### config.mk
export PLATFORM = asap7
export DESIGN_NAME = mc_ctrl_fsm_flat
export DESIGN_NICKNAME = d
export VERILOG_FILES = /design/src/rtl/mc_ctrl_fsm_pkg.sv /design/src/rtl/mc_ctrl_fsm_if.sv /design/src/rtl/mc_ctrl_fsm_decode.sv /design/src/rtl/mc_ctrl_fsm.sv /design/src/flat_wrapper.sv
export SDC_FILE = /design/constraint.sdc
export NUM_CORES = 1
export LEC_CHECK = 0
export ABC_AREA = 1
export BUFFER_PORTS_ARGS = -buffer_cell BUFx3_ASAP7_75t_R
export CAP_MARGIN = 20
export CORE_ASPECT_RATIO = 1.75
export CORE_UTILIZATION = 40
export CORNER = TC
export DETAILED_ROUTE_END_ITERATION = 7
export PLACE_DENSITY = 0.78
export RECOVER_POWER = 100
export SLEW_MARGIN = 10
export SYNTH_ARGS = -nofsm -noshare
export SYNTH_HDL_FRONTEND = slang
export SYNTH_SLANG_ARGS = --single-unit
### constraint.sdc
# times in ps, capacitances in fF
create_clock -name clk -period 330 [get_ports clk]
set_input_delay 66 -clock clk [delete_from_list [all_inputs] [get_ports clk]]
set_output_delay 66 -clock clk [all_outputs]
set_load 5 [all_outputs]
### src/rtl/mc_ctrl_fsm_pkg.sv
// Shared definitions for the multi-cycle MIPS control unit.
//   - state_t : FSM state encoding
//   - cls_t   : instruction class produced by the decoder
//   - opcode / funct constants for the supported instruction subset
//   - alu_op codes
//   - one-hot select constants for every datapath mux
//   - wreg_for() : destination-register select from the opcode
package mc_ctrl_pkg;

  typedef enum logic [3:0] {
    S_RST,
    S_FETCH,
    S_DECODE,
    S_EXEC_R,
    S_EXEC_I,
    S_WB_ALU,
    S_EXEC_MA,
    S_MEM_RD,
    S_WB_MEM,
    S_MEM_WR,
    S_BRANCH,
    S_JUMP
  } state_t;

  typedef enum logic [2:0] {
    CLS_R,
    CLS_I,
    CLS_MA,
    CLS_BR,
    CLS_J,
    CLS_ILL
  } cls_t;

  // Opcodes (IR[31:26])
  localparam logic [5:0] OP_RTYPE = 6'h00;
  localparam logic [5:0] OP_J     = 6'h02;
  localparam logic [5:0] OP_BEQ   = 6'h04;
  localparam logic [5:0] OP_ORI   = 6'h0D;
  localparam logic [5:0] OP_LUI   = 6'h0F;
  localparam logic [5:0] OP_LW    = 6'h23;
  localparam logic [5:0] OP_SW    = 6'h2B;

  // R-type funct codes (IR[5:0])
  localparam logic [5:0] FN_ADDU  = 6'h21;
  localparam logic [5:0] FN_SUBU  = 6'h23;

  // ALU operation codes
  localparam logic [2:0] ALU_ADD  = 3'd0;
  localparam logic [2:0] ALU_SUB  = 3'd1;
  localparam logic [2:0] ALU_OR   = 3'd2;
  localparam logic [2:0] ALU_LUI  = 3'd3;

  // Memory address mux
  localparam logic [1:0] SEL_PC      = 2'b01;
  localparam logic [1:0] SEL_ALUOUT  = 2'b10;
  // GPR write-data mux
  localparam logic [1:0] WD_ALUOUT   = 2'b01;
  localparam logic [1:0] WD_MDR      = 2'b10;
  // ALU A-operand mux
  localparam logic [1:0] ALUA_PC     = 2'b01;
  localparam logic [1:0] ALUA_A      = 2'b10;
  // GPR write-register mux
  localparam logic [1:0] WREG_RT     = 2'b01;
  localparam logic [1:0] WREG_RD     = 2'b10;
  // ALU B-operand mux
  localparam logic [3:0] ALUB_B      = 4'b0001;
  localparam logic [3:0] ALUB_4      = 4'b0010;
  localparam logic [3:0] ALUB_IMM    = 4'b0100;
  localparam logic [3:0] ALUB_IMM_SH = 4'b1000;
  // PC next-value mux (upper two inputs are reserved)
  localparam logic [4:0] PC_ALU      = 5'b00001;
  localparam logic [4:0] PC_ALUOUT   = 5'b00010;
  localparam logic [4:0] PC_JUMP     = 5'b00100;

  // R-type instructions write rd, everything else writes rt.
  function automatic logic [1:0] wreg_for(input logic [5:0] op);
    return (op == OP_RTYPE) ? WREG_RD : WREG_RT;
  endfunction

endpackage

### src/rtl/mc_ctrl_fsm_if.sv
// Control-unit <-> datapath bundle.
//   Inputs to the controller : opcode, funct, zero, mem_ready
//   Outputs from controller  : mux selects (one-hot), ext_op, alu_op,
//                              write enables, instr_done, illegal
// modport master : the control FSM
// modport slave  : the datapath / memory side
interface mc_ctrl_fsm_if;
  logic [5:0] opcode;
  logic [5:0] funct;
  logic       zero;
  logic       mem_ready;

  logic [1:0] iord_sel;
  logic [1:0] wdata_sel;
  logic [1:0] alua_sel;
  logic [1:0] wreg_sel;
  logic [3:0] alub_sel;
  logic [4:0] pc_sel;
  logic       ext_op;
  logic [2:0] alu_op;
  logic       pc_we;
  logic       ir_we;
  logic       gpr_we;
  logic       dmem_we;
  logic       mdr_we;
  logic       instr_done;
  logic       illegal;

  modport master (
    input  opcode, funct, zero, mem_ready,
    output iord_sel, wdata_sel, alua_sel, wreg_sel, alub_sel, pc_sel,
           ext_op, alu_op, pc_we, ir_we, gpr_we, dmem_we, mdr_we,
           instr_done, illegal
  );

  modport slave (
    output opcode, funct, zero, mem_ready,
    input  iord_sel, wdata_sel, alua_sel, wreg_sel, alub_sel, pc_sel,
           ext_op, alu_op, pc_we, ir_we, gpr_we, dmem_we, mdr_we,
           instr_done, illegal
  );
endinterface

### src/rtl/mc_ctrl_fsm_decode.sv
// Combinational instruction classifier.
//   i_opcode, i_funct : instruction fields from IR
//   o_cls             : which execution path the FSM takes after DECODE
//   o_illegal         : opcode/funct combination is not supported
module mc_ctrl_decode
  import mc_ctrl_pkg::*;
(
  input  logic [5:0] i_opcode,
  input  logic [5:0] i_funct,
  output cls_t       o_cls,
  output logic       o_illegal
);

  always_comb begin
    o_cls = CLS_ILL;
    case (i_opcode)
      OP_RTYPE: if (i_funct == FN_ADDU || i_funct == FN_SUBU) o_cls = CLS_R;
      OP_ORI,
      OP_LUI:   o_cls = CLS_I;
      OP_LW,
      OP_SW:    o_cls = CLS_MA;
      OP_BEQ:   o_cls = CLS_BR;
      OP_J:     o_cls = CLS_J;
      default:  o_cls = CLS_ILL;
    endcase
    o_illegal = (o_cls == CLS_ILL);
  end

endmodule

### src/rtl/mc_ctrl_fsm.sv
// Multi-cycle MIPS control unit.
//   clk   : rising-edge clock
//   rst_n : asynchronous active-low reset (state returns to S_RST at once)
//   bus   : mc_ctrl_fsm_if.master -- opcode/funct/zero/mem_ready in,
//           one-hot mux selects, ALU controls and write enables out
// Outputs are decoded combinationally from the state register and the
// live inputs, so dropping into S_RST removes every enable in the same
// instant that rst_n falls.
module mc_ctrl_fsm
  import mc_ctrl_pkg::*;
#(
  parameter int RESET_STATE_CYCLES = 1
) (
  input  logic            clk,
  input  logic            rst_n,
  mc_ctrl_fsm_if.master   bus
);

  localparam int CNT_W = (RESET_STATE_CYCLES > 2) ? $clog2(RESET_STATE_CYCLES) : 1;

  state_t           r_state;
  logic [CNT_W-1:0] r_rst_cnt;
  cls_t             w_cls;
  logic             w_illegal;

  mc_ctrl_decode u_decode (
    .i_opcode  (bus.opcode),
    .i_funct   (bus.funct),
    .o_cls     (w_cls),
    .o_illegal (w_illegal)
  );

  // State register and reset-hold counter
  always_ff @(posedge clk or negedge rst_n) begin
    if (!rst_n) begin
      r_state   <= S_RST;
      r_rst_cnt <= '0;
    end else begin
      case (r_state)
        S_RST: begin
          if (int'(r_rst_cnt) >= RESET_STATE_CYCLES - 1) begin
            r_state   <= S_FETCH;
            r_rst_cnt <= '0;
          end else begin
            r_rst_cnt <= r_rst_cnt + 1'b1;
          end
        end
        S_FETCH:   if (bus.mem_ready) r_state <= S_DECODE;
        S_DECODE: begin
          case (w_cls)
            CLS_R:   r_state <= S_EXEC_R;
            CLS_I:   r_state <= S_EXEC_I;
            CLS_MA:  r_state <= S_EXEC_MA;
            CLS_BR:  r_state <= S_BRANCH;
            CLS_J:   r_state <= S_JUMP;
            default: r_state <= S_FETCH;
          endcase
        end
        S_EXEC_R:  r_state <= S_WB_ALU;
        S_EXEC_I:  r_state <= S_WB_ALU;
        S_WB_ALU:  r_state <= S_FETCH;
        S_EXEC_MA: r_state <= (bus.opcode == OP_LW) ? S_MEM_RD : S_MEM_WR;
        S_MEM_RD:  if (bus.mem_ready) r_state <= S_WB_MEM;
        S_WB_MEM:  r_state <= S_FETCH;
        S_MEM_WR:  if (bus.mem_ready) r_state <= S_FETCH;
        S_BRANCH:  r_state <= S_FETCH;
        S_JUMP:    r_state <= S_FETCH;
        default:   r_state <= S_RST;
      endcase
    end
  end

  // Output decode. Every select gets a legal one-hot default so the
  // downstream muxes never see all-zero, even in S_RST.
  always_comb begin
    bus.iord_sel   = SEL_PC;
    bus.wdata_sel  = WD_ALUOUT;
    bus.alua_sel   = ALUA_PC;
    bus.wreg_sel   = wreg_for(bus.opcode);
    bus.alub_sel   = ALUB_B;
    bus.pc_sel     = PC_ALU;
    bus.ext_op     = 1'b1;
    bus.alu_op     = ALU_ADD;
    bus.pc_we      = 1'b0;
    bus.ir_we      = 1'b0;
    bus.gpr_we     = 1'b0;
    bus.dmem_we    = 1'b0;
    bus.mdr_we     = 1'b0;
    bus.instr_done = 1'b0;
    bus.illegal    = 1'b0;

    case (r_state)
      S_FETCH: begin
        bus.iord_sel = SEL_PC;
        bus.alua_sel = ALUA_PC;
        bus.alub_sel = ALUB_4;
        bus.alu_op   = ALU_ADD;
        bus.pc_sel   = PC_ALU;
        bus.ir_we    = bus.mem_ready;
        bus.pc_we    = bus.mem_ready;
      end
      S_DECODE: begin
        // Precompute the branch target into ALUOut while decoding.
        bus.alua_sel = ALUA_PC;
        bus.alub_sel = ALUB_IMM_SH;
        bus.ext_op   = 1'b1;
        bus.alu_op   = ALU_ADD;
        bus.illegal  = w_illegal;
      end
      S_EXEC_R: begin
        bus.alua_sel = ALUA_A;
        bus.alub_sel = ALUB_B;
        bus.alu_op   = (bus.funct == FN_SUBU) ? ALU_SUB : ALU_ADD;
      end
      S_EXEC_I: begin
        bus.alua_sel = ALUA_A;
        bus.alub_sel = ALUB_IMM;
        bus.ext_op   = 1'b0;
        bus.alu_op   = (bus.opcode == OP_LUI) ? ALU_LUI : ALU_OR;
      end
      S_WB_ALU: begin
        bus.wdata_sel  = WD_ALUOUT;
        bus.gpr_we     = 1'b1;
        bus.instr_done = 1'b1;
      end
      S_EXEC_MA: begin
        bus.alua_sel = ALUA_A;
        bus.alub_sel = ALUB_IMM;
        bus.ext_op   = 1'b1;
        bus.alu_op   = ALU_ADD;
      end
      S_MEM_RD: begin
        bus.iord_sel = SEL_ALUOUT;
        bus.mdr_we   = bus.mem_ready;
      end
      S_WB_MEM: begin
        bus.wdata_sel  = WD_MDR;
        bus.gpr_we     = 1'b1;
        bus.instr_done = 1'b1;
      end
      S_MEM_WR: begin
        // Write strobe is held for the whole access; the memory samples
        // it on the cycle it raises mem_ready.
        bus.iord_sel   = SEL_ALUOUT;
        bus.dmem_we    = 1'b1;
        bus.instr_done = bus.mem_ready;
      end
      S_BRANCH: begin
        bus.alua_sel   = ALUA_A;
        bus.alub_sel   = ALUB_B;
        bus.alu_op     = ALU_SUB;
        bus.pc_sel     = PC_ALUOUT;
        bus.pc_we      = bus.zero;
        bus.instr_done = 1'b1;
      end
      S_JUMP: begin
        bus.pc_sel     = PC_JUMP;
        bus.pc_we      = 1'b1;
        bus.instr_done = 1'b1;
      end
      default: ;
    endcase
  end

endmodule

### src/flat_wrapper.sv
// flat-port wrapper written by rule: the top's interface ports become plain ports
module mc_ctrl_fsm_flat import mc_ctrl_pkg::*;
#(
  parameter int RESET_STATE_CYCLES = 1
)
  (clk, rst_n, bus_opcode, bus_funct, bus_zero, bus_mem_ready, bus_iord_sel, bus_wdata_sel, bus_alua_sel, bus_wreg_sel, bus_alub_sel, bus_pc_sel, bus_ext_op, bus_alu_op, bus_pc_we, bus_ir_we, bus_gpr_we, bus_dmem_we, bus_mdr_we, bus_instr_done, bus_illegal);
  mc_ctrl_fsm_if bus_i ();
  input  logic clk;
  input  logic rst_n;
  input wire logic [$bits(bus_i.opcode)-1:0] bus_opcode;
  input wire logic [$bits(bus_i.funct)-1:0] bus_funct;
  input wire logic [$bits(bus_i.zero)-1:0] bus_zero;
  input wire logic [$bits(bus_i.mem_ready)-1:0] bus_mem_ready;
  output wire logic [$bits(bus_i.iord_sel)-1:0] bus_iord_sel;
  output wire logic [$bits(bus_i.wdata_sel)-1:0] bus_wdata_sel;
  output wire logic [$bits(bus_i.alua_sel)-1:0] bus_alua_sel;
  output wire logic [$bits(bus_i.wreg_sel)-1:0] bus_wreg_sel;
  output wire logic [$bits(bus_i.alub_sel)-1:0] bus_alub_sel;
  output wire logic [$bits(bus_i.pc_sel)-1:0] bus_pc_sel;
  output wire logic [$bits(bus_i.ext_op)-1:0] bus_ext_op;
  output wire logic [$bits(bus_i.alu_op)-1:0] bus_alu_op;
  output wire logic [$bits(bus_i.pc_we)-1:0] bus_pc_we;
  output wire logic [$bits(bus_i.ir_we)-1:0] bus_ir_we;
  output wire logic [$bits(bus_i.gpr_we)-1:0] bus_gpr_we;
  output wire logic [$bits(bus_i.dmem_we)-1:0] bus_dmem_we;
  output wire logic [$bits(bus_i.mdr_we)-1:0] bus_mdr_we;
  output wire logic [$bits(bus_i.instr_done)-1:0] bus_instr_done;
  output wire logic [$bits(bus_i.illegal)-1:0] bus_illegal;
  assign bus_i.opcode = bus_opcode;
  assign bus_i.funct = bus_funct;
  assign bus_i.zero = bus_zero;
  assign bus_i.mem_ready = bus_mem_ready;
  assign bus_iord_sel = bus_i.iord_sel;
  assign bus_wdata_sel = bus_i.wdata_sel;
  assign bus_alua_sel = bus_i.alua_sel;
  assign bus_wreg_sel = bus_i.wreg_sel;
  assign bus_alub_sel = bus_i.alub_sel;
  assign bus_pc_sel = bus_i.pc_sel;
  assign bus_ext_op = bus_i.ext_op;
  assign bus_alu_op = bus_i.alu_op;
  assign bus_pc_we = bus_i.pc_we;
  assign bus_ir_we = bus_i.ir_we;
  assign bus_gpr_we = bus_i.gpr_we;
  assign bus_dmem_we = bus_i.dmem_we;
  assign bus_mdr_we = bus_i.mdr_we;
  assign bus_instr_done = bus_i.instr_done;
  assign bus_illegal = bus_i.illegal;
  mc_ctrl_fsm #(.RESET_STATE_CYCLES(RESET_STATE_CYCLES)) u_core (.clk(clk), .rst_n(rst_n), .bus(bus_i));
endmodule
# Word level (Yosys, flattened, before mapping)

Cells that the tools add are included.

Word-level logic and storage cells: 67
Flip-flop bits (word level): 4
Bits of input ports: 16
Output and inout bits: 28

Reductions and logical operators: 14
Mux-type cells: 25
Equal/unequal tests: 27

Operators by type and width:

| operator             | number |
|---|---|
| $pmux W4 S7          | 1 |
| $eq A6 B6 Y1 const B | 4 |
| $pmux W4 S5          | 1 |
| $eq A4 B3 Y1 const B | 4 |
| $eq A4 B4 Y1 const B | 4 |
| $mux W4              | 4 |
| $pmux W3 S5          | 1 |
| $eq A6 B4 Y1 const B | 2 |
| $pmux W4 S3          | 1 |
| $reduce_or A2 Y1     | 6 |
| $pmux W3 S3          | 1 |
| $eq A4 B2 Y1 const B | 2 |
| $mux W1              | 8 |
| $mux W2              | 4 |
| $reduce_or A4 Y1     | 2 |
| $eq A3 B2 Y1 const B | 2 |
| $eq A3 B3 Y1 const B | 2 |
| $eq A6 B2 Y1 const B | 1 |
| $eq A6 B3 Y1 const B | 1 |
| $logic_not A6 Y1     | 1 |
| $ne A2 B2 Y1 const B | 3 |
| $pmux W3 S2          | 1 |
| $reduce_or A5 Y1     | 1 |
| $eq A4 B1 Y1 const B | 1 |
| 8 further kinds      | 8 |

# Logic depth before layout (Yosys ltp)

Gate-level depths: netlist of the first run.

Depth after elaboration: 7
Depth in mapped cells: 8
Gate-level depth less buffers: 7

# Modules after synthesis

Synthesis of the first run repeated with hierarchy kept, for this count alone.

Cell total of the unflattened synthesis: 145
Area, all modules: 14.828 um^2

Modules (own cells, without submodules):

| module         | sequential area each (um^2) | cells an instance | area an instance (um^2) | instances |
|---|---|---|---|---|
| mc_ctrl_fsm    | 1.516                       | 106               | 10.833                  | 1 |
| mc_ctrl_decode | 0.000                       | 39                | 3.995                   | 1 |

# Worst setup path before layout of the first run

No wires, ideal clock.

Path kind: register -> output
Start point: reg u_core.r_state[2]
End point: out bus_instr_done
Path slack: 7.5 ps
Arrival: 256.5 ps
Path buffers: 0
Data required time: 264.0 ps
Cell stages (with the launch flop): 6
Cell sequence: DFFASRHQNx1 INVx3 NOR2x2 AND2x2 AO21x1 AO221x1

Longest elaborated chain between the ends: 3
Elaborated cells between the ends (all ways): 7
Classes of those cells: eq/ne (5); mux (1); reduce/logical (1)

Ends and longest elaborated chain:

| element                                             | line               | RTL |
|---|---|---|
| start, declared                                     | mc_ctrl_fsm.sv:21  | `state_t r_state;` |
| start signal, assigned                              | mc_ctrl_fsm.sv:62  | `S_EXEC_MA: r_state <= (bus.opcode == OP_LW) ? S_MEM_RD : S_MEM_WR;` |
| $eq A4 B3 Y1 / $eq A4 B4 Y1 (equally long branches) | mc_ctrl_fsm.sv:92  | `case (r_state)` |
| $reduce_or A4 Y1 (no line)                          | -                  |  |
| $pmux W1 S2 *                                       | mc_ctrl_fsm.sv:92  |  |
| end, declared                                       | flat_wrapper.sv:27 | `output wire logic [$bits(bus_i.instr_done)-1:0] bus_instr_done;` |

Mark *: on every way between the ends. The rest lies on a longest branch, timed or not.

# Final worst setup path of the first run

Start point: reg u_core.r_state[3]
End point: out bus_instr_done

The elaborated chain is that of the path after synthesis.

==> flow_summary.toml, run 1 <==
[status]
status = "complete, no violations"

[place]
portBuffers = 40
dp_hpwl_um = 259.9
place.gp.congestion = 0.5037
pre_cts_ws_ps = 22.35
placed_area_um2 = 17.22

[final_layout]
fin_nets = 192
regMostFlops = "u_core.r_state"
multiInputGateArea_um2 = 9.462
fillers = 193
area_delta_synth_final_pct = 50.42
largest_register_ffs = 4
regArea_um2 = 1.516
final_util_pct = 63.64
fin_area_um2 = 18.57
layout-drive-gt1-share_pct = 50.00
reg.largest.list = "u_core.r_state (4)"
antennaDiodeCount = 0

[sta]
hold_viol_final = 0
max_slew_margin_pct = 79.98
timing.final.crit_share_pct = 98.93
drv_slew = 0
rsz0062_at_grt = "yes"
hold_ws_ps = 24.36
worstMarginPinSlew_ps = 64.07
setup_ws_ps = 3.546
fmax_mhz = 3063
clock_skew_ps = 1.171
setup_viol = 0
fin_crit_ps = 326.5

[drt]
drt-total-wl_um = 295
drt_pass1_iterations = 2
vias_per_cell = 4.929
vias = 1114
wire_per_inst_um = 1.305
ant_nets = 0
drcViolationCount = 0
drt_iter0_drc = 18

[yosys]
avgSynthCellArea_um2 = 0.1038
netlist_instances = 119
yosys_warnings = 1
ys_seq_elements = 4
netlist_area_um2 = 12.35
synth-seq-area-share_pct = 12.28
yosysUniqueCellTypes = 25

[floorplanning]
die_w_um = 6.200
dieHeight_um = 9.350
die-area_um2 = 57.97
core_area_um2 = 29.19
initial_utilization_pct = 42.31
num_io_pins = 44
rows = 26

[setup_path]
end_kind = "output pin"
r2r_setup_slack_ps = 59
path_class = "flop to output pin"
r2r_end = "u_core.r_state[3]"
critPathMaxFanout = 4
reg2reg_from = "u_core.r_state[3]"
worst_ep_arrival_time_ps = 260
required_ps = 264
ff2ff_path_depth = 8
startpoint_type = "flop"

[power]
p_leak_uw = 0.01773
powerDensity_mw_per_mm2 = 16140
total_power_uw = 299.9
vdd_drop_max_mv = 4.315

[global_route]
grt_pass1_vias = 1156
grt-ovfl-total = 0
grt_max_degree = 8
grt_first_pass_wirelength_um = 482
track_usage_pct = 6.457

[clock_tree]
cts_buffers = 3
cts_tree = "built"
clockBufferDepth = 2
cts.htree.levels = 1
cts_sinks = 4
cts_hold_buf = 0
clk_pin_slew_worst_paths_ps = 9
clk_latency_ps = 33
clock-root-buffer = "BUFx2"

[worst_hold_path]
min-delay-path-class = "primary input to async pin"

[flow_run]
drv_cap = 0
[layout by cell type (no fill, tap or decap), types with 4 or more instances in the layout]
cell / netlist / final
AND3x1: 5 / 5
AO21x1: 4 / 4
AND2x4: 2 / 5
INVx1: 19 / 18
OAI21x1: 4 / 4
NAND2x1: 8 / 9
NAND3x1: 8 / 8
NOR2x1: 19 / 18
TIEHIx1: 1 / 4
NOR2x2: 4 / 5
BUFx2: 3 / 8
DFFASRHQNx1: 4 / 4
BUFx3: 0 / 45
AOI21x1: 5 / 5
AND2x2: 14 / 11
[cells in the mapped netlist, drive strengths merged]
cell type | number | area [um2]
AND2 | 16 | 1.516
NAND2 | 11 | 1.137
AO221 | 2 | 0.2916
OR3 | 3 | 0.2770
TIELO | 1 | 0.04374
AO21 | 4 | 0.3499
BUF | 4 | 0.3645
NAND3 | 9 | 1.575
AOI21 | 5 | 0.5832
AND4 | 1 | 0.1021
OA21 | 3 | 0.3062
TIEHI | 1 | 0.04374
AND3 | 5 | 0.4374
INV | 23 | 1.094
NOR2 | 23 | 2.245
OAI21 | 4 | 0.4666
DFFASRHQN | 4 | 1.516
[cells by family (layout without fill, tap and decap cells)]
kind of cell,count (synthesis),after routing,synth area share [%]
buffers and inverters,27,77,11.81
AO/OA/AOI/OAI,18,18,16.17
AND/OR/NAND/NOR,68,68,59.03
other,2,7,0.7084
flip-flops,4,4,12.28
[layout make-up]
class	instances	share of cell area, %
clock buffers	3	1.177
inverters	23	5.965
tie cells	7	1.648
multi-input cells	86	50.94
flip-flops and latches	4	8.163
well taps	52	8.163
repair buffers	51	23.94
[critical path, cell delays in order (launching register included)]
cell and delay [ps]:
DFFASRHQNx1 76, BUFx3 31, NOR2x2 17, AND2x4 23
AO21x1 24, AO221x1 31, BUFx3 24
[worst max path at each step]
| stage | slack, ps | from | end |
|---|---|---|---|
| 2_1_floorplan | 7 | u_core.r_state[2] | bus_instr_done |
| 3_3_place_gp | 25 | u_core.r_state[3] | bus_alua_sel[0] |
| 3_5_place_dp | 22 | u_core.r_state[3] | bus_alua_sel[0] |
| 4_1_cts | -1 | u_core.r_state[2] | bus_alua_sel[0] |
| 5_1_grt | -2 | u_core.r_state[3] | bus_instr_done |
| 6_report | 4 | u_core.r_state[3] | bus_instr_done |
[layer usage]
metal,vias to the layer above,share of wire [%],wire (um),GRT usage (%)
M7,-,0,0,0
M6,0,0,0,0
M5,0,5.4,16,2.453
M4,19,11,31,2.560
M3,57,58,172,15.92
M2,567,25,74,9.560
M1,471,-,-,-
[timing repair]
| item | 4_1_cts | 5_1_grt |
|---|---|---|
| pin swaps | 1 | 3 |
| setup buffers | 5 | 6 |
| endpoints found under the setup margin | 3 | 4 |
| gates resized for setup | 0 | 7 |
| endpoints found under the hold margin | 0 | 0 |
[report_power, final]
part | leakage [uW] | switching [uW] | internal, uW
sequential | 0.000680 | 11.3 | 22.8
combinational | 0.0168 | 140 | 111
clock | 0.000205 | 5.13 | 9.12
[metrics by stage]
step                TNS, ps  cells
finish                    0    226
global route         -1.933    226
CTS                  -1.045    220
detailed placement        0    212
global placement          0    212
floorplan                 0    124
Power figures use the tool's default switching activity.
==> inputs of run 2 (changes only) <==
PLACE_DENSITY = 0.8   (was 0.78)
clock period = 274 ps   (was 330 ps; I/O delays follow)
==> run 2 against run 1 <==
  * The run now ends with setup timing unresolved
  * Routed wire length grew 3.1%
  * First-iteration DRC count grew 67%
  * Flip-flop and latch count is the same
  * Clock power is 24% higher
  * Via count up 1.3%
  * Sequential share of layout area down 0.58 points
  * Final cell count up 2.7%
  * Clock-buffer cell count unchanged
  * Sequential power is 14% higher
  * Global-route usage hardly changed
  * Cell area grew 7.7%
  * Utilization up 4.9 points
  * Critical endpoint is now bus_alua_sel[0]
==> flow_summary.toml, run 2 (synthesis results as in run 1) <==
[sta]
max_slew_margin_pct = 80.45
drv_slew = 0
fmax_mhz = 3199
clock_skew_ps = 1.557
hold_viol_final = 0
setup_ws_ps = -38.62
worstMarginPinSlew_ps = 62.57
fin_crit_ps = 312.6
setup_viol = 17
rsz0062_at_grt = "yes"
timing.final.crit_share_pct = 114.1

[status]
status = "finished with violations"
violations = "setup timing"

[worst_hold_path]
min-delay-path-class = "primary input to async pin"

[power]
swShare_pct = 50.20
netSwitchingPower_uw = 199.5
comb_power_share_pct = 85.8
power_frac_clock_pct = 4.4
vdd_drop_max_mv = 5.296
internal-power_uw = 197.8
p_leak_uw = 0.02098
total_power_uw = 397.3
seq_power_share_pct = 9.8
powerDensity_mw_per_mm2 = 19860

[clock_tree]
clk_pin_slew_worst_paths_ps = 10
cts_tree = "built"
cts_sinks = 4
clockBufferDepth = 2
cts_buffers = 3
clk_latency_ps = 34
cts.htree.levels = 1
clock-root-buffer = "BUFx2"

[setup_path]
crit_start = "u_core.r_state[3]"
worst_ep_arrival_time_ps = 258
end_kind = "output pin"
required_ps = 219
max_stage_delay_ps = 76
crit_family = "simple AND/OR/NAND/NOR gates"
cp_slowest_cell = "DFFASRHQNx1"
startpoint_type = "flop"
ff2ff_path_depth = 8
critPathCapture = "bus_alua_sel[0]"
r2r_setup_slack_ps = 1
path_class = "flop to output pin"
reg2reg_from = "u_core.r_state[3]"
critical_path.cell_chain = "INVx3, NOR2x2, AND2x4, NOR2x2, INVx2, OR3x2, INVx3, BUFx6f"
worst-path-buf-inv = 4
r2r_end = "u_core.r_state[0]"
crit_cells = 8
critPathMaxFanout = 5

[floorplanning]
rows = 26
dieHeight_um = 9.350
initial_utilization_pct = 42.31
num_io_pins = 44
die-area_um2 = 57.97
die_w_um = 6.200
core_area_um2 = 29.19

[place]
place.gp.congestion = 0.5127
dp_hpwl_um = 268.6
dp_cells = 225
portBuffers = 40
pre_cts_ws_ps = -4.967

[final_layout]
fin_cells = 232
largest_register_ffs = 4
final_util_pct = 68.53
layout-drive-gt1-share_pct = 55.00
final_common_cell = "BUFx3"
mostFrequentLayoutCells = "BUFx3 (39), NOR2x1 (18), INVx1 (15)"
fin_nets = 198
area_delta_synth_final_pct = 61.99
regMostFlops = "u_core.r_state"
reg.largest.list = "u_core.r_state (4)"
antennaDiodeCount = 0

[global_route]
track_usage_pct = 6.480
grt-ovfl-total = 0
grt_pass1_vias = 1159
grt_first_pass_wirelength_um = 473
grt_max_degree = 8

[drt]
vias = 1129
drt_iter0_drc = 30
wl_m2_um = 78
drt-total-wl_um = 304
wl_m3_um = 180
ant_nets = 0
drcViolationCount = 0
routed-wl-m4_um = 27
wire_per_inst_um = 1.310
vias_per_cell = 4.866
drt_pass1_iterations = 2

[flow_run]
drv_cap = 0
==> run 2: final cells by class <==
cell class | count | area [um2]
clock buffers | 3 | 0.2187
inverters | 23 | 1.181
multi-input cells | 86 | 9.667
tie cells | 7 | 0.3062
well taps | 52 | 1.516
repair buffers | 57 | 5.599
flip-flops and latches | 4 | 1.516
fillers | 164 | 9.185
==> run 2: per-stage QoR <==
stage / TNS (ps) / cell area, um2 / hold WS (ps)
after floorplan: -38.58 / 12.73 / 33.64
after global placement: -8.740 / 18.52 / 47.71
after detailed placement: -10.67 / 18.52 / 47.85
after CTS: -247.0 / 19.58 / 10.33
after global routing: -413.5 / 20.00 / 11.44
final: -286.1 / 20.00 / 12.74
==> run 2: power by group through the flow <==
stage	clock network (uW)	logic (uW)	registers, uW
floorplan	0	210	41.0
global placement	0	302	39.1
detailed placement	0	304	39.3
CTS	17.8	330	38.9
global route	18.7	351	39.8
finish	17.6	341	39.0
==> run 2: metal layers <==
layer  share of wire, %  track usage, %  vias to the layer above
M2                   26           9.123                      571
M3                   59           15.92                       57
M6                    0               0                        0
M4                  8.9           2.483                       18
M7                    0               0                        -
M5                  5.3           3.102                        0
M1                    -               -                      483
==> run 2: repair_timing <==
item / in CTS / in global routing
setup buffers: 2 / 2
pin swaps: 4 / 8
hold buffers: 0 / 0
gates resized for setup: 19 / 12
endpoints found under the setup margin: 17 / 23
==> run 2: how the worst min path moves through the flow <==
| stage | from | end | slack (ps) | cells past startpoint |
|---|---|---|---|---|
| finish | rst_n | u_core.r_state[2] | 13 | 1 |
| global placement | rst_n | u_core.r_state[1] | 48 | 1 |
| detailed placement | rst_n | u_core.r_state[0] | 48 | 1 |
| CTS | rst_n | u_core.r_state[2] | 10 | 1 |
| global route | rst_n | u_core.r_state[0] | 11 | 1 |
| floorplan | rst_n | u_core.r_state[0] | 34 | 0 |
